## src/rtl/stage_monitor_pkg.sv

```systemverilog
// Shared types for stage_monitor: channel state encoding, event kinds and the
// event record carried through the event FIFO.
package stage_monitor_pkg;

  typedef enum logic [2:0] {
    ST_IDLE    = 3'd0,
    ST_RUN     = 3'd1,
    ST_PASS    = 3'd2,
    ST_FAIL    = 3'd3,
    ST_TIMEOUT = 3'd4
  } chan_state_e;

  typedef enum logic [1:0] {
    EVT_CHANGE  = 2'd0,
    EVT_PASS    = 2'd1,
    EVT_FAIL    = 2'd2,
    EVT_TIMEOUT = 2'd3
  } evt_kind_e;

  localparam int unsigned CHAN_W      = 3;
  // Widest stage code an event record can carry; narrower codes are zero-extended.
  localparam int unsigned STAGE_W_MAX = 16;

  typedef struct packed {
    logic [CHAN_W-1:0]      chan;
    logic [STAGE_W_MAX-1:0] stage;
    evt_kind_e              kind;
  } evt_t;

  function automatic logic is_terminal(chan_state_e s);
    return s inside {ST_PASS, ST_FAIL, ST_TIMEOUT};
  endfunction

endpackage

```

## src/rtl/stage_monitor_fifo.sv

```systemverilog
// Synchronous event FIFO (DEPTH must be a power of two, >= 2) with a
// valid/ready read side, a full flag and a synchronous flush.
module stage_monitor_fifo #(
  parameter int unsigned WIDTH = 8,
  parameter int unsigned DEPTH = 4
) (
  input  logic             clk,
  input  logic             rst,
  input  logic             flush,
  input  logic             push,
  input  logic [WIDTH-1:0] din,
  output logic             full,
  output logic             valid,
  input  logic             ready,
  output logic [WIDTH-1:0] dout
);

  localparam int unsigned AW = $clog2(DEPTH);
  localparam logic [AW:0] PTR_ONE = {{AW{1'b0}}, 1'b1};

  logic [WIDTH-1:0] mem [DEPTH];
  logic [AW:0]      wr_ptr;
  logic [AW:0]      rd_ptr;
  logic             pop;
  logic             wr_en;

  assign valid = (wr_ptr != rd_ptr);
  assign full  = (wr_ptr[AW] != rd_ptr[AW]) && (wr_ptr[AW-1:0] == rd_ptr[AW-1:0]);
  assign pop   = valid && ready;
  // A pop in the same cycle frees the slot, so a push into a full FIFO still lands.
  assign wr_en = push && (!full || pop);
  assign dout  = mem[rd_ptr[AW-1:0]];

  always_ff @(posedge clk) begin
    if (rst || flush) begin
      wr_ptr <= '0;
      rd_ptr <= '0;
    end else begin
      if (wr_en) wr_ptr <= wr_ptr + PTR_ONE;
      if (pop)   rd_ptr <= rd_ptr + PTR_ONE;
    end
  end

  always_ff @(posedge clk) begin
    if (wr_en) mem[wr_ptr[AW-1:0]] <= din;
  end

endmodule

```

## src/rtl/stage_monitor.sv

```systemverilog
// Multi-channel test-progress monitor: samples stage codes/error flags every
// SAMPLE_DIV cycles, runs a per-channel IDLE/RUN/PASS/FAIL/TIMEOUT machine and
// queues stage-change events. Define STAGE_MON_SYNC_EN to add 2-flop input
// synchronizers for asynchronous stage/error inputs.
module stage_monitor
  import stage_monitor_pkg::*;
#(
  parameter int unsigned         CHANNELS   = 2,
  parameter int unsigned         STAGE_W    = 8,
  parameter logic [STAGE_W-1:0]  START_CODE = {STAGE_W{1'b1}},
  parameter logic [STAGE_W-1:0]  PASS_CODE  = {{(STAGE_W-1){1'b1}}, 1'b0},
  parameter int unsigned         SAMPLE_DIV = 100,
  parameter int unsigned         TIMEOUT_W  = 16,
  parameter int unsigned         FIFO_DEPTH = 4
) (
  input  logic                        wb_clk_i,
  input  logic                        wb_rst_i,
  input  logic [CHANNELS*STAGE_W-1:0] stage_i,
  input  logic [CHANNELS-1:0]         error_i,
  input  logic [TIMEOUT_W-1:0]        timeout_limit_i,
  input  logic                        clear_i,
  output logic [CHANNELS*3-1:0]       state_o,
  output logic                        all_done_o,
  output logic                        all_pass_o,
  output logic                        any_fail_o,
  output logic                        evt_valid_o,
  input  logic                        evt_ready_i,
  output logic [2:0]                  evt_chan_o,
  output logic [STAGE_W-1:0]          evt_stage_o,
  output logic [1:0]                  evt_kind_o,
  output logic                        overflow_o
);

  localparam int unsigned          DIV_W    = (SAMPLE_DIV > 1) ? $clog2(SAMPLE_DIV) : 1;
  localparam logic [DIV_W-1:0]     DIV_LAST = DIV_W'(SAMPLE_DIV - 1);
  localparam logic [DIV_W-1:0]     DIV_ONE  = DIV_W'(1);
  localparam logic [TIMEOUT_W-1:0] TCNT_ONE = TIMEOUT_W'(1);

  logic [DIV_W-1:0]            div_cnt;
  logic                        tick;
  logic [CHANNELS*STAGE_W-1:0] stage_s;
  logic [CHANNELS-1:0]         error_s;
  logic [STAGE_W-1:0]          samp [CHANNELS];

  chan_state_e          state_q      [CHANNELS];
  chan_state_e          state_n      [CHANNELS];
  logic [TIMEOUT_W-1:0] tcnt_q       [CHANNELS];
  logic [TIMEOUT_W-1:0] tcnt_n       [CHANNELS];
  logic [STAGE_W-1:0]   last_q       [CHANNELS];
  evt_kind_e            kind_n       [CHANNELS];
  logic [CHANNELS-1:0]  fire;
  logic [CHANNELS-1:0]  pend_q;
  evt_kind_e            pend_kind_q  [CHANNELS];
  logic [STAGE_W-1:0]   pend_stage_q [CHANNELS];

  logic [CHANNELS-1:0] grant;
  logic                found;
  logic                push;
  evt_t                push_evt;
  evt_t                head;
  logic                fifo_full;
  logic                evt_valid;
  logic                drop;
  logic                overflow_q;

  // Divider keeps running through clear_i so the sample grid never shifts.
  assign tick = (div_cnt == DIV_LAST);

  always_ff @(posedge wb_clk_i) begin
    if (wb_rst_i)  div_cnt <= '0;
    else if (tick) div_cnt <= '0;
    else           div_cnt <= div_cnt + DIV_ONE;
  end

`ifdef STAGE_MON_SYNC_EN
  logic [CHANNELS*STAGE_W-1:0] stage_m1;
  logic [CHANNELS*STAGE_W-1:0] stage_m2;
  logic [CHANNELS-1:0]         error_m1;
  logic [CHANNELS-1:0]         error_m2;

  always_ff @(posedge wb_clk_i) begin
    if (wb_rst_i) begin
      stage_m1 <= '0;
      stage_m2 <= '0;
      error_m1 <= '0;
      error_m2 <= '0;
    end else begin
      stage_m1 <= stage_i;
      stage_m2 <= stage_m1;
      error_m1 <= error_i;
      error_m2 <= error_m1;
    end
  end

  assign stage_s = stage_m2;
  assign error_s = error_m2;
`else
  assign stage_s = stage_i;
  assign error_s = error_i;
`endif

  for (genvar g = 0; g < CHANNELS; g++) begin : g_chan
    assign samp[g]          = stage_s[g*STAGE_W +: STAGE_W];
    assign state_o[g*3 +: 3] = state_q[g];
  end

  // Next state per channel; only committed on a sample tick.
  always_comb begin
    for (int unsigned i = 0; i < CHANNELS; i++) begin
      state_n[i] = state_q[i];
      tcnt_n[i]  = tcnt_q[i];
      fire[i]    = 1'b0;
      kind_n[i]  = EVT_CHANGE;
      case (state_q[i])
        ST_IDLE: begin
          if (error_s[i]) begin
            state_n[i] = ST_FAIL;
            fire[i]    = 1'b1;
            kind_n[i]  = EVT_FAIL;
          end else if (samp[i] == START_CODE) begin
            state_n[i] = ST_RUN;
            tcnt_n[i]  = '0;
            fire[i]    = 1'b1;
          end
        end
        ST_RUN: begin
          if (error_s[i]) begin
            state_n[i] = ST_FAIL;
            fire[i]    = 1'b1;
            kind_n[i]  = EVT_FAIL;
          end else if (samp[i] == PASS_CODE) begin
            state_n[i] = ST_PASS;
            fire[i]    = 1'b1;
            kind_n[i]  = EVT_PASS;
          end else if (samp[i] != last_q[i]) begin
            tcnt_n[i] = '0;
            fire[i]   = 1'b1;
          end else begin
            tcnt_n[i] = tcnt_q[i] + TCNT_ONE;
            if ((timeout_limit_i != '0) && (tcnt_q[i] + TCNT_ONE == timeout_limit_i)) begin
              state_n[i] = ST_TIMEOUT;
              fire[i]    = 1'b1;
              kind_n[i]  = EVT_TIMEOUT;
            end
          end
        end
        default: ;
      endcase
    end
  end

  // A new event on the tick wins over the grant that retires the previous one.
  always_ff @(posedge wb_clk_i) begin
    if (wb_rst_i || clear_i) begin
      for (int unsigned i = 0; i < CHANNELS; i++) begin
        state_q[i]      <= ST_IDLE;
        tcnt_q[i]       <= '0;
        last_q[i]       <= '0;
        pend_q[i]       <= 1'b0;
        pend_kind_q[i]  <= EVT_CHANGE;
        pend_stage_q[i] <= '0;
      end
    end else begin
      for (int unsigned i = 0; i < CHANNELS; i++) begin
        if (grant[i]) pend_q[i] <= 1'b0;
        if (tick) begin
          state_q[i] <= state_n[i];
          tcnt_q[i]  <= tcnt_n[i];
          last_q[i]  <= samp[i];
          if (fire[i]) begin
            pend_q[i]       <= 1'b1;
            pend_kind_q[i]  <= kind_n[i];
            pend_stage_q[i] <= samp[i];
          end
        end
      end
    end
  end

  always_comb begin
    grant    = '0;
    found    = 1'b0;
    push_evt = '0;
    for (int unsigned i = 0; i < CHANNELS; i++) begin
      if (pend_q[i] && !found) begin
        found          = 1'b1;
        grant[i]       = 1'b1;
        push_evt.chan  = CHAN_W'(i);
        push_evt.stage = STAGE_W_MAX'(pend_stage_q[i]);
        push_evt.kind  = pend_kind_q[i];
      end
    end
  end

  assign push = found;
  assign drop = push && fifo_full && !(evt_valid && evt_ready_i);

  stage_monitor_fifo #(
    .WIDTH ($bits(evt_t)),
    .DEPTH (FIFO_DEPTH)
  ) u_fifo (
    .clk   (wb_clk_i),
    .rst   (wb_rst_i),
    .flush (clear_i),
    .push  (push),
    .din   (push_evt),
    .full  (fifo_full),
    .valid (evt_valid),
    .ready (evt_ready_i),
    .dout  (head)
  );

  always_ff @(posedge wb_clk_i) begin
    if (wb_rst_i || clear_i) overflow_q <= 1'b0;
    else if (drop)           overflow_q <= 1'b1;
  end

  assign overflow_o  = overflow_q;
  assign evt_valid_o = evt_valid;
  assign evt_chan_o  = evt_valid ? head.chan : '0;
  assign evt_stage_o = evt_valid ? STAGE_W'(head.stage) : '0;
  assign evt_kind_o  = evt_valid ? head.kind : '0;

  always_comb begin
    all_done_o = 1'b1;
    all_pass_o = 1'b1;
    any_fail_o = 1'b0;
    for (int unsigned i = 0; i < CHANNELS; i++) begin
      if (!is_terminal(state_q[i])) all_done_o = 1'b0;
      if (state_q[i] != ST_PASS)    all_pass_o = 1'b0;
      if (state_q[i] == ST_FAIL || state_q[i] == ST_TIMEOUT) any_fail_o = 1'b1;
    end
  end

endmodule
```

## config.mk

```make
export PLATFORM = asap7
export DESIGN_NAME = stage_monitor
export DESIGN_NICKNAME = d
export VERILOG_FILES = /design/src/rtl/stage_monitor_pkg.sv /design/src/rtl/stage_monitor_fifo.sv /design/src/rtl/stage_monitor.sv
export SDC_FILE = /design/constraint.sdc
export NUM_CORES = 1
export LEC_CHECK = 0
export ABC_AREA = 1
export ABC_CLOCK_PERIOD_IN_PS = 800
export BUFFER_PORTS_ARGS = -buffer_cell BUFx2_ASAP7_75t_R
export CORE_MARGIN = 1
export CORE_UTILIZATION = 45
export CORNER = BC
export DETAILED_ROUTE_END_ITERATION = 8
export HOLD_SLACK_MARGIN = 12.0
export PLACE_DENSITY_LB_ADDON = 0.08
export REMOVE_ABC_BUFFERS = 1
export SYNTH_ARGS = -nofsm -noshare
export SYNTH_HDL_FRONTEND = slang
export SYNTH_HIERARCHICAL = 1
export SYNTH_MINIMUM_KEEP_SIZE = 0
export SYNTH_SLANG_ARGS = --single-unit
```

## constraint.sdc

```tcl
# times in ps, capacitances in fF
create_clock -name wb_clk_i -period 800 [get_ports wb_clk_i]
set_input_delay 160 -clock wb_clk_i [delete_from_list [all_inputs] [get_ports wb_clk_i]]
set_output_delay 160 -clock wb_clk_i [all_outputs]
set_load 2 [all_outputs]
```

## asap7_excerpts/config.mk

```make
# Some lines of asap7/config.mk
# The design's config.mk overrides what is set with ?=.
export DONT_USE_CELLS          = *x1p*_ASAP7* *xp*_ASAP7*
export DONT_USE_CELLS          += SDF* ICG*
export PLACE_DENSITY ?= 0.60
export MIN_ROUTING_LAYER       ?= M2
export MIN_CLK_ROUTING_LAYER   ?= M4
export MAX_ROUTING_LAYER       ?= M7
```

## asap7_excerpts/tech.lef

```lef
# Some lines of asap7/lef/asap7_tech_1x_201209.lef
LAYER M1
  TYPE ROUTING ;
  DIRECTION VERTICAL ;
  PITCH 0.036 ;
  WIDTH 0.018 ;
END M1
LAYER M2
  TYPE ROUTING ;
  DIRECTION HORIZONTAL ;
  WIDTH 0.018 ;
  PITCH 0.045 0.036 ;
END M2
LAYER M3
  TYPE ROUTING ;
  DIRECTION VERTICAL ;
  PITCH 0.036 ;
  WIDTH 0.018 ;
END M3
LAYER M4
  TYPE ROUTING ;
  DIRECTION HORIZONTAL ;
  PITCH 0.048 ;
  WIDTH 0.024 ;
END M4
LAYER M5
  TYPE ROUTING ;
  DIRECTION VERTICAL ;
  PITCH 0.048 ;
  WIDTH 0.024 ;
END M5
LAYER M6
  TYPE ROUTING ;
  DIRECTION HORIZONTAL ;
  PITCH 0.064 ;
  WIDTH 0.032 ;
END M6
LAYER M7
  TYPE ROUTING ;
  DIRECTION VERTICAL ;
  PITCH 0.064 ;
  WIDTH 0.032 ;
  TYPE ROUTING ;
  DIRECTION VERTICAL ;
END M7
# Some lines of asap7/lef/asap7sc7p5t_28_R_1x_220121a.lef
SITE asap7sc7p5t
  CLASS CORE ;
  SIZE 0.054 BY 0.270 ;
END asap7sc7p5t
```

## asap7_excerpts/setRC.tcl

```tcl
# Some lines of asap7/setRC.tcl
# Resistance in kohm and capacitance in fF, per um of wire. Final timing uses extracted values instead.
set_layer_rc -layer M2 -resistance 4.62311E-02 -capacitance 1.84542E-01
set_layer_rc -layer M3 -resistance 3.63251E-02 -capacitance 1.53955E-01
set_layer_rc -layer M4 -resistance 2.03083E-02 -capacitance 1.89434E-01
set_layer_rc -layer M5 -resistance 1.93005E-02 -capacitance 1.71593E-01
set_layer_rc -layer M6 -resistance 1.18619E-02 -capacitance 1.76146E-01
set_layer_rc -layer M7 -resistance 1.25311E-02 -capacitance 1.47030E-01
set_wire_rc -signal -resistance 3.23151E-02 -capacitance 1.73323E-01
set_wire_rc -clock -resistance 5.13971E-02 -capacitance 1.44549E-01
```

## asap7_excerpts/cells.lib

```liberty
/* An excerpt, not the whole library; the values are those that the flow read. It holds, for a
   selection of cell families, the type with the most total area after synthesis of the first run.
   Some cells of the worst setup path after layout of the first run are included. Delay tables are
   given for some arcs of that path. The other tables are samples, cut to their first index points.
   All files have the units and conditions of the first. Other cells, attributes and tables are
   omitted. */
/* asap7/lib/NLDM/asap7sc7p5t_AO_RVT_FF_nldm_211120.lib.gz */
library (asap7sc7p5t_AO_RVT_FF_nldm_211120) {
  delay_model : table_lookup;
  capacitive_load_unit (1,ff);
  leakage_power_unit : "1pW";
  time_unit : "1ps";
  voltage_unit : "1V";
  nom_temperature : 0;
  nom_voltage : 0.77;
  operating_conditions (PVT_0P77V_0C) {
    process : 1;
    temperature : 0;
    voltage : 0.77;
  }
  lu_table_template (delay_template_7x7_x1) {
    variable_1 : input_net_transition;
    variable_2 : total_output_net_capacitance;
  }
  cell (AO21x1_ASAP7_75t_R) {
    area : 0.08748;
    pin (Y) {
      direction : output;
      function : "(A1 * A2) + (B)";
      timing () {
        related_pin : "A1";
        timing_sense : positive_unate;
        timing_type : combinational;
        cell_fall (delay_template_7x7_x1) {
          index_1 ("5, 10, 20, 40, 80, 160, 320");
          index_2 ("0.72, 1.44, 2.88, 5.76, 11.52, 23.04, 46.08");
          values ( \
            "14.2571, 16.4411, 20.2241, 27.1479, 40.5492, 67.1766, 120.356", \
            "15.7496, 17.9323, 21.7202, 28.649, 42.0583, 68.6894, 121.87", \
            "18.6259, 20.8265, 24.6215, 31.5558, 44.9752, 71.6158, 124.8", \
            "22.8343, 25.0844, 28.9883, 36.0342, 49.4996, 76.1285, 129.303", \
            "28.8652, 31.261, 35.103, 42.2648, 55.7363, 82.5066, 135.692", \
            "37.7409, 40.306, 44.4185, 51.5643, 65.0574, 91.8543, 145.171", \
            "51.3679, 54.197, 58.655, 65.942, 79.5256, 106.239, 159.547" \
          );
        }
      }
    }
    pin (A1) {
      direction : input;
      capacitance : 0.620008;
    }
    pin (A2) {
      direction : input;
      capacitance : 0.634173;
    }
    pin (B) {
      direction : input;
      capacitance : 0.634463;
    }
  }
}
/* asap7/lib/NLDM/asap7sc7p5t_INVBUF_RVT_FF_nldm_220122.lib.gz */
library (asap7sc7p5t_INVBUF_RVT_FF_nldm_211120) {
  lu_table_template (delay_template_7x7_x1) {
    variable_1 : input_net_transition;
    variable_2 : total_output_net_capacitance;
  }
  cell (BUFx2_ASAP7_75t_R) {
    area : 0.0729;
    pin (Y) {
      direction : output;
      function : "A";
      timing () {
        related_pin : "A";
        timing_sense : positive_unate;
        timing_type : combinational;
        cell_rise (delay_template_7x7_x1) {
          index_1 ("5, 10, 20, 40, 80, 160, 320");
          index_2 ("1.44, 2.88, 5.76, 11.52, 23.04, 46.08, 92.16");
          values ( \
            "12.833, 15.1458, 19.2469, 27.0069, 42.2618, 72.6543, 133.354", \
            "14.375, 16.6819, 20.7855, 28.5441, 43.7948, 74.1835, 134.892", \
            "17.1077, 19.4002, 23.4934, 31.2509, 46.5124, 76.8973, 137.61", \
            "20.8177, 23.184, 27.2907, 35.1222, 50.3904, 80.7705, 141.482", \
            "25.6039, 28.1015, 32.3042, 40.0777, 55.4388, 85.8452, 146.558", \
            "31.6728, 34.398, 38.8072, 46.5747, 61.8341, 92.0182, 152.527", \
            "38.4882, 41.6179, 46.4592, 54.3858, 69.8277, 100.137, 160.306" \
          );
        }
      }
    }
    pin (A) {
      direction : input;
      capacitance : 0.577042;
    }
  }
}
/* asap7/lib/NLDM/asap7sc7p5t_OA_RVT_FF_nldm_211120.lib.gz */
library (asap7sc7p5t_OA_RVT_FF_nldm_211120) {
  power_lut_template (power_template_7x7_x1) {
    variable_1 : input_transition_time;
    variable_2 : total_output_net_capacitance;
  }
  cell (OAI21x1_ASAP7_75t_R) {
    area : 0.11664;
    leakage_power () {
      value : 91.5746;
    }
    pin (Y) {
      direction : output;
      function : "(!A1 * !A2) + (!B)";
      internal_power () {
        related_pin : "B";
        when : "(!A1 * A2)";
        rise_power (power_template_7x7_x1) {
          index_1 ("5, 10, 20");
          index_2 ("0.72, 1.44");
          values ( \
            "0.448331, 0.457", \
            "0.437945, 0.443176", \
            "0.438069, 0.442039" \
          );
        }
      }
    }
    pin (A1) {
      direction : input;
      capacitance : 1.23921;
    }
    pin (A2) {
      direction : input;
      capacitance : 1.07892;
    }
    pin (B) {
      direction : input;
      capacitance : 1.37889;
    }
  }
}
/* asap7/lib/NLDM/asap7sc7p5t_SIMPLE_RVT_FF_nldm_211120.lib.gz */
library (asap7sc7p5t_SIMPLE_RVT_FF_nldm_250407) {
  cell (NAND2x1_ASAP7_75t_R) {
    area : 0.08748;
    cell_leakage_power : 73.0228;
    leakage_power () {
      value : 73.0228;
    }
    pin (Y) {
      direction : output;
      function : "(!A) + (!B)";
    }
    pin (A) {
      direction : input;
      capacitance : 1.07898;
    }
    pin (B) {
      direction : input;
      capacitance : 1.08055;
    }
  }
}
/* asap7/lib/NLDM/asap7sc7p5t_SEQ_RVT_FF_nldm_220123.lib */
library (asap7sc7p5t_SEQ_RVT_FF_nldm_220123) {
  lu_table_template (delay_template_7x7) {
    variable_1 : input_net_transition;
    variable_2 : total_output_net_capacitance;
  }
  power_lut_template (passive_power_template_7x1) {
    variable_1 : input_transition_time;
  }
  cell (DFFHQNx1_ASAP7_75t_R) {
    area : 0.2916;
    leakage_power () {
      value : 150.698;
    }
    pin (QN) {
      direction : output;
      function : "IQN";
      timing () {
        related_pin : "CLK";
        timing_sense : non_unate;
        timing_type : rising_edge;
        cell_rise (delay_template_7x7) {
          index_1 ("5, 10, 20, 40, 80, 160, 320");
          index_2 ("0.72, 1.44, 2.88, 5.76, 11.52, 23.04, 46.08");
          values ( \
            "33.7549, 37.0862, 42.5329, 51.6495, 67.6078, 98.0141, 158.312", \
            "35.3278, 38.6193, 44.0722, 53.2093, 69.1807, 99.5755, 159.863", \
            "37.8917, 41.225, 46.6707, 55.7888, 71.7458, 102.15, 162.447", \
            "41.5975, 44.9369, 50.3807, 59.4977, 75.4545, 105.863, 166.15", \
            "46.4214, 49.7606, 55.2055, 64.3239, 80.2705, 110.691, 170.977", \
            "52.6827, 56.0193, 61.4665, 70.5944, 86.5556, 116.977, 177.287", \
            "60.1412, 63.481, 68.9239, 78.0464, 94.0076, 124.42, 184.711" \
          );
        }
      }
    }
    pin (CLK) {
      direction : input;
      capacitance : 0.52201;
      internal_power () {
        when : "(!D * !QN)";
        fall_power (passive_power_template_7x1) {
          index_1 ("5, 10");
          values ( \
            "0.729938, 0.724046" \
          );
        }
      }
    }
    pin (D) {
      direction : input;
      capacitance : 0.62135;
    }
    ff (IQN,IQNN) {
      clocked_on : "CLK";
      next_state : "!D";
    }
  }
}
```

-- Word-level counts from Yosys, hierarchy flattened
Memories as Yosys holds them, arrays and structs flattened. A register that Yosys moved wholly into a read port is not among the register bits.
Index checks and enable logic that the tools add are counted.
- equal/unequal tests: 22
- mux-type cells: 99
- reductions and logical operators: 21
- add/subtract/negate cells: 5
- bitwise operators: 10
- operators by type and width (cell ; count):
    16-bit two-way mux ; 12
    16-bit case mux with 2 select lines ; 2
    3-bit two-way mux ; 15
    1-bit two-way mux ; 42
    8-bit two-way mux ; 5
    16-bit by 1-bit adder with 16-bit output, second input constant ; 2
    16-bit equality test ; 2
    8-bit equality test, second input constant ; 4
    2-bit two-way mux ; 15
    21-bit two-way mux ; 1
    8-bit != test ; 2
    16-bit nonzero test ; 1
    3-bit by 2-bit equality test with 1-bit output, second input constant ; 4
    3-bit case mux with 2 select lines ; 2
    10-bit two-way mux ; 1
    1-bit bitwise OR ; 10
    1-bit logical AND ; 8
    2-bit case mux with 2 select lines ; 2
    7-bit by 1-bit adder with 7-bit output, second input constant ; 1
    7-bit equality test, second input constant ; 1
    3-bit by 1-bit adder with 3-bit output, second input constant ; 2
    3-bit by 1-bit equality test with 1-bit output, second input constant ; 2
    3-bit equality test, second input constant ; 2
    3-bit zero test ; 2
    other kinds (9) ; 17
- memories kept: 6
- logic and storage cells: 168
- memory bits (writable): 158
- output and inout bits: 24
- bits of input ports: 38
- flip-flop bits (word level): 16
- memory list (name ; words ; bits a word ; rd ports ; clocked after Yosys merged registers in ; write ports ; RTL line ; RTL):
    u_fifo.mem ; 4 ; 21 ; 1 ; 1 ; 1 ; stage_monitor_fifo.sv:21 ; logic [WIDTH-1:0] mem [DEPTH];
    tcnt_q ; 2 ; 16 ; 2 ; 0 ; 2 ; stage_monitor.sv:47 ; logic [TIMEOUT_W-1:0] tcnt_q [CHANNELS];
    last_q ; 2 ; 8 ; 2 ; 0 ; 2 ; stage_monitor.sv:49 ; logic [STAGE_W-1:0] last_q [CHANNELS];
    pend_stage_q ; 2 ; 8 ; 2 ; 0 ; 2 ; stage_monitor.sv:54 ; logic [STAGE_W-1:0] pend_stage_q [CHANNELS];
    state_q ; 2 ; 3 ; 2 ; 0 ; 2 ; stage_monitor.sv:45 ; chan_state_e state_q [CHANNELS];
    pend_kind_q ; 2 ; 2 ; 2 ; 0 ; 2 ; stage_monitor.sv:53 ; evt_kind_e pend_kind_q [CHANNELS];

-- Depth between registers and ports, before layout
Gate-level depths: netlist of the first run.
An unclocked memory read counts as a cell.
- depth after elaboration: 14
- depth in mapped cells: 18
- depth with buffers taken out: 16

-- Hierarchy
Netlist of the first run, hierarchy kept.
- modules (own cells, without submodules) (module ; area an instance (µm²) ; instances ; cells each ; sequential area each (µm²)):
    stage_monitor ; 93.895 ; 1 ; 816 ; 24.494
    stage_monitor_fifo ; 74.664 ; 1 ; 586 ; 26.827

-- Least setup slack after synthesis of the first run
Ideal clock, no wire load.
- kind: input -> register
- start point: in timeout_limit_i[9]
- end point: mem pend_stage_q[1][2], in the netlist pend_stage_q[0][10]
- cell stages on the path: 15
- path buffers: 1
- data required time: 784.8 ps
- library setup time: 15.2 ps
- data arrival time: 354.0 ps
- slack: 430.8 ps
- cell sequence: NOR2x1 NAND2x1 NOR2x1 NAND2x1 NAND3x1 AOI21x1 NAND2x1 NOR2x1 NAND2x1 OAI21x1 NAND2x1 AOI21x1 NOR2x2 BUFx12f OAI21x1
- RTL lines (what ; RTL line ; RTL):
    from (decl) ; stage_monitor.sv:20 ; input logic [TIMEOUT_W-1:0] timeout_limit_i,
    to (decl) ; stage_monitor.sv:54 ;

-- Cells and area after synthesis of the first run, for the excerpt's cell types
- instances and area (cell type ; count ; area of all instances (µm²)):
    DFFHQNx1 ; 176 ; 51.322
    OAI21x1 ; 154 ; 17.963
    NAND2x1 ; 187 ; 16.359
    AO21x1 ; 116 ; 10.148
    BUFx2 ; 47 ; 3.426
    types not in the excerpt (30) ; 722 ; 69.342
    all cells ; 1402 ; 168.559

-- Worst setup path after layout of the first run, arc by arc
Extracted parasitics: loads include the wires, and delays are computed at the effective capacitance, not at the whole load.
- kind: register -> output
- launch clock arrival: 62.4 ps
- arc by arc (cell type ; arc ; edge in and out ; wire delay to the input (ps) ; input slew (ps) ; fanout ; load (fF) ; arc delay (ps)):
    DFFHQNx1 ; CLK to QN ; rise to rise ; 0.0 ; 11.8 ; 27 ; 23.36 ; 98.2
    INVx1 ; A to Y ; rise to fall ; 3.8 ; 151.9 ; 26 ; 21.50 ; 95.6
    AO21x1 ; A1 to Y ; fall to fall ; 5.4 ; 145.4 ; 1 ; 0.75 ; 36.2
    AO21x1 ; B to Y ; fall to fall ; 0.1 ; 10.2 ; 1 ; 1.17 ; 17.4
    NAND2x1 ; B to Y ; fall to rise ; 0.1 ; 11.8 ; 1 ; 0.62 ; 7.9
    AND2x2 ; B to Y ; rise to rise ; 0.0 ; 10.1 ; 1 ; 0.67 ; 14.7
    BUFx2 ; A to Y ; rise to rise ; 0.1 ; 7.8 ; 1 ; 2.17 ; 14.7
- data arrival time: 356.8 ps
- data required time: 640.0 ps
- slack: 283.2 ps

==> results of run 1 <==
==> worst max-delay path by stage <==
stage,from,endpoint,slack [ps],cells past startpoint
3_5_place_dp,wb_rst_i,tcnt_q[0][20]$_SDFFCE_PP0P_,337,9
2_1_floorplan,wb_rst_i,tcnt_q[0][16]$_SDFFCE_PP0P_,398,8
6_report,flip-flop,evt_stage_o[5],283,6
4_1_cts,flip-flop,evt_stage_o[5],283,6
3_3_place_gp,wb_rst_i,tcnt_q[0][16]$_SDFFCE_PP0P_,343,9
5_1_grt,flip-flop,evt_stage_o[6],266,6
==> power groups by stage <==
stage / Clock (mW) / Combinational [mW] / Sequential [mW]
finish: 0.299 / 0.0417 / 0.273
global route: 0.312 / 0.0440 / 0.273
global placement: 0 / 0.0419 / 0.282
floorplan: 0 / 0.0289 / 0.282
detailed placement: 0 / 0.0420 / 0.282
CTS: 0.304 / 0.0421 / 0.274
==> flip-flops by register name (all words and copies together) (netlist names), named ones only <==
register,count
pend_kind_q,4
pend_stage_q,16
tcnt_q,32
pend_q,2
div_cnt,7
overflow_o,1
u_fifo/rd_ptr,3
u_fifo/wr_ptr,3
state_q,6
last_q,16
u_fifo/mem,52
==> stage by stage <==
stage,std cells,area (um2),utilization [%]
global route,1384,153,48.0
detailed placement,1352,147,46.2
CTS,1384,153,48.0
floorplan,1156,138,-
global placement,1351,147,46.1
finish,1384,153,48.0
==> final cells by class <==
class / instances / area share, %
Tie cell: 8 / 0.229
Sequential cell: 144 / 27.5
Clock buffer: 27 / 3.45
Timing Repair Buffer: 64 / 3.20
Clock inverter: 5 / 0.258
Tap cell: 132 / 2.52
Multi-Input combinational cell: 802 / 57.1
Inverter: 202 / 5.78
==> layer usage <==
layer | up-vias | part of all wire, % | GRT usage [%]
M5 | 0 | 1.9 | 1.81
M2 | 5131 | 44 | 20.7
M4 | 50 | 4.9 | 2.17
M6 | 0 | 0 | 0
M7 | - | 0 | 0
M1 | 3936 | - | -
M3 | 259 | 49 | 17.8
==> critical path, delay by kind of cell (launching register included) <==
kind,cells,cell delay [ps]
AO/OA/AOI/OAI,2,54
buffers and inverters,2,110
flip-flops,1,98
AND/OR/NAND/NOR,2,23
==> flow_summary.ini, run 1 <==
[setup_path]
cpPeakStageDelay_ps = 98
worst_path_max_delay_cell = DFFHQNx1
r2r-end = tcnt_q[0][20]$_SDFFCE_PP0P_
worstPathRequired_ps = 640
r2r-start = div_cnt[0]$_SDFF_PP0_
start_kind = flip-flop
r2r_cells = 10
crit_fanout = 27
crit_type = reg -> out
crit_chain = INVx1 > AO21x1 > AO21x1 > NAND2x1 > AND2x2 > BUFx2
end_kind = output pin
arrival_ps = 357
rrSetupSlack_ps = 427
crit_top_cell = AO21x1

[finish]
fillers = 1733
fin_nets = 1277
area_delta_synth_final_pct = 5.92
final_common_cell = INVx1
most-common-layout-cells = INVx1 (202), NAND2x1 (147), DFFHQNx1 (144)
seq_area_um2 = 42.0
diodes = 0
multi_input_area_um2 = 87.3
drive_gt1_share_pct = 18.3

[power_and_ir_drop]
netSwitchingPower_mw = 0.140
pwr-share-seq_pct = 44.5
p_leak_nw = 96.1
power_mw = 0.614
peakVddDrop_mv = 1.45
p_clk_share_pct = 48.7
switching_share_pct = 22.8
internal_power_mw = 0.474
power.density_nw_per_um2 = 4020
combPwrFrac_pct = 6.8

[status]
status = finished clean

[sta]
fmax_ghz = 1.94
slew_headroom_pct = 34.5
whs_ps = 34.9
fin_crit_ps = 517
fin_crit_sh_pct = 64.6
finalHoldViolCount = 0
tns_ps = 0
setup_violations = 0
maxSlewViolCount = 0
rsz0062_at_grt = false
tightestPinTransition_ps = 209
skew_ps = 3.63
setup_slack_ps = 283

[global_routing]
grt_pass1_wl_mm = 4.40
grt_pass1_vias = 8849
grt.total_usage_pct = 8.77
grt_max_degree = 42
overflow = 0

[detailed_routing]
via_per_inst = 6.77
drt_wl_total_mm = 2.71
drc = 0
drt_first_pass_iters = 3
wl_m3_mm = 1.33
wl_m4_um = 132
wl_per_cell_um = 1.96
vias = 9376
dr.first_iter.drc_count = 168
postRouteAntennaNets = 0
wirelength_m2_mm = 1.20

[die]
die_area_um2 = 396
dieWidth_um = 19.9
initial_utilization_pct = 45.3
num_io_pins = 62
die_h_um = 19.9
core_area_um2 = 319
rows = 66

[clocking]
ctsResizeCount = 0
insertion_delay_ps = 64
cts_tree = built
numClockSinks = 144
holdBufCountCts = 0
post-cts-setup-buffers = 0
htreeDepth = 4
root_buffer = BUFx4
cts.reportedPaths.clkPinSlew_ps = 12
cts_buffers = 17
cts_buffer_depth = 2

[yosys]
yosysWarnings = 33
syn_avg_cell_area_um2 = 0.118
syn_inst = 1218
synth_area_um2 = 144

[placed_design]
dpl.hpwl_mm = 2.00
dp_slack_ps = 337
io_buffers = 61
place.gp.congestion = 0.540

[worst_hold_path]
holdPathEnd = u_fifo/mem[3][9]$_DFFE_PP_
min_from = u_fifo/mem[3][9]$_DFFE_PP_
worst_hold_path_type = reg -> reg
hold_path_depth = 1

[job]
cap_violations = 0
(Power assumes the default switching activity.)
==> run 2, diff against run 1 <==
- ABC_CLOCK_PERIOD_IN_PS: 800 -> 445
- clock period: 800 -> 445 ps (I/O delays scaled with it)
==> run 2 against run 1 <==
Against the previous run:
- sequential share of layout area fell by 0.12 points
- total power rose by 79%
- wire length fell by 0.52%
- via count fell by 0.48%
- die area did not move
- non-clock buffer count rose by 7
- cell count rose by 0.51%
- setup slack got worse by 190 ps
- critical path depth rose by 8
- global-route usage fell by 0.16 points
- combinational power rose by 79%
- highest routed layer unchanged
==> flow_summary.ini, run 2 (same netlist as run 1, synthesis figures left out) <==
[finish]
fin_nets = 1284
largest_register_ffs = 52
drive_gt1_share_pct = 18.7
fillers = 1779
fin_area_um2 = 153
final_common_cell = INVx1
most-common-layout-cells = INVx1 (202), NAND2x1 (147), DFFHQNx1 (144)
diodes = 0
area_delta_synth_final_pct = 6.38

[setup_path]
arrival_ps = 404
critPathTopFamily = simple AND/OR/NAND/NOR gates
r2r-start = tcnt_q[0][16]$_SDFFCE_PP0P_
rrSetupSlack_ps = 90
r2r-end = pend_stage_q[0][8]$_SDFFCE_PN0P_
critPathBufInv = 0
end_kind = flip-flop
cpPeakStageDelay_ps = 55
r2r_cells = 14
crit_fanout = 16
worst_path_max_delay_cell = DFFHQNx1
start_kind = flip-flop
crit_type = reg -> reg
worstPathRequired_ps = 494
crit_chain = NOR2x2 > NAND3x2 > NOR2x2 > NAND2x2 > OAI21x1 > AOI21x1 > NOR2x1 > NOR2x1 > NAND2x1 > OAI21x1 > NAND2x1 > AOI21x1 > NOR2x2 > OAI21x1

[clocking]
numClockSinks = 144
cts_buffer_depth = 2
insertion_delay_ps = 64
post-cts-setup-buffers = 0
root_buffer = BUFx4
cts_tree = built
cts.reportedPaths.clkPinSlew_ps = 12
cts_buffers = 17
ctsResizeCount = 0
holdBufCountCts = 0
htreeDepth = 4

[sta]
fin_crit_ps = 355
rsz0062_at_grt = false
setup_violations = 0
finalHoldViolCount = 0
fin_crit_sh_pct = 79.9
tns_ps = 0
maxSlewViolCount = 0
fmax_ghz = 2.81
skew_ps = 4.19
slew_headroom_pct = 54.2
tightestPinTransition_ps = 147

[global_routing]
grt.total_usage_pct = 8.62
grt_max_degree = 42
grt_pass1_wl_mm = 4.33
overflow = 0
grt_pass1_vias = 8718

[job]
cap_violations = 0

[detailed_routing]
top_layer = M5
dr.first_iter.drc_count = 119
drc = 0
drt_first_pass_iters = 4
wl_per_cell_um = 1.94
wl_m3_mm = 1.27
drt_wl_total_mm = 2.70
wl_m4_um = 119
via_per_inst = 6.71
vias = 9331
wirelength_m2_mm = 1.23
postRouteAntennaNets = 0

[power_and_ir_drop]
power.density_nw_per_um2 = 7160
peakVddDrop_mv = 3.02
p_leak_nw = 96.7
power_mw = 1.10

[worst_hold_path]
worst_hold_path_type = reg -> reg
hold_path_depth = 1
holdPathEnd = u_fifo/mem[3][0]$_DFFE_PP_
min_from = u_fifo/mem[3][0]$_DFFE_PP_

[placed_design]
dpl.hpwl_mm = 2.00
io_buffers = 61
post_dp_cell_area_um2 = 148
place.gp.congestion = 0.527

[status]
status = finished clean

[die]
die_h_um = 19.9
initial_utilization_pct = 45.3
core_area_um2 = 319
die_area_um2 = 396
dieWidth_um = 19.9
rows = 66
num_io_pins = 62
run 2: cell types whose count changed in the layout (fill, tap and decap cells not counted):
| cell | change |
|---|---|
| BUFx4f | -2 |
| BUFx2 | +1 |
| INVx6 | +2 |
| CKINVDCx6p67 | +1 |
| BUFx24 | +1 |
| BUFx3 | +7 |
| BUFx6f | +1 |
| BUFx12 | -3 |
| BUFx12f | -1 |
run 2: how the worst max path moves through the flow:
stage / from / endpoint / slack, ps / cells past startpoint
floorplan: wb_rst_i / tcnt_q[0][16]$_SDFFCE_PP0P_ / 114 / 8
global placement: tcnt_q[0][23]$_SDFFCE_PP0P_ / pend_kind_q[0][3]$_SDFFCE_PN0P_ / 96 / 14
detailed placement: tcnt_q[0][16]$_SDFFCE_PP0P_ / pend_stage_q[0][12]$_SDFFCE_PN0P_ / 95 / 14
CTS: tcnt_q[0][23]$_SDFFCE_PP0P_ / pend_stage_q[0][14]$_SDFFCE_PN0P_ / 91 / 14
global route: tcnt_q[0][23]$_SDFFCE_PP0P_ / pend_stage_q[0][15]$_SDFFCE_PN0P_ / 75 / 14
finish: tcnt_q[0][16]$_SDFFCE_PP0P_ / pend_stage_q[0][8]$_SDFFCE_PN0P_ / 90 / 14
run 2: routing by layer:
metal / global-route usage (%) / up-vias
M1: - / 3950
M5: 2.40 / 0
M4: 1.84 / 52
M6: 0 / 0
M2: 20.9 / 5079
M3: 16.8 / 250
M7: 0 / -
run 2: power breakdown:
group	switching (mW)	leakage, nW	internal [mW]
sequential	0.00175	23.7	0.490
clock	0.217	5.20	0.316
combinational	0.0445	67.8	0.0300
run 2: worst register-to-register path, stage delays in order (launching register included):
cell and delay, ps:
DFFHQNx1 55, NOR2x2 25, NAND3x2 25, NOR2x2 26, NAND2x2 27, OAI21x1 13
AOI21x1 16, NOR2x1 16, NOR2x1 11, NAND2x1 12, OAI21x1 16, NAND2x1 9
AOI21x1 22, NOR2x2 43, OAI21x1 27
run 2: cell type report:
class,instances,area (um2),area share (%)
Multi-Input combinational cell,802,87.3,56.8
Sequential cell,144,42.0,27.4
Inverter,202,8.84,5.76
Timing Repair Buffer,71,5.38,3.50
Clock buffer,24,4.86,3.16
Tap cell,132,3.85,2.51
Clock inverter,8,0.977,0.636
Tie cell,8,0.350,0.228
run 2: metrics by stage:
step	hold slack [ps]	cells	utilization, %	worst slack (ps)
after floorplan	33.5	1156	-	114
after global placement	34.2	1359	46.4	96.4
after detailed placement	34.5	1359	46.4	94.5
after CTS	34.8	1391	48.2	91.1
after global routing	35.4	1391	48.2	74.7
final	34.6	1391	48.2	89.6
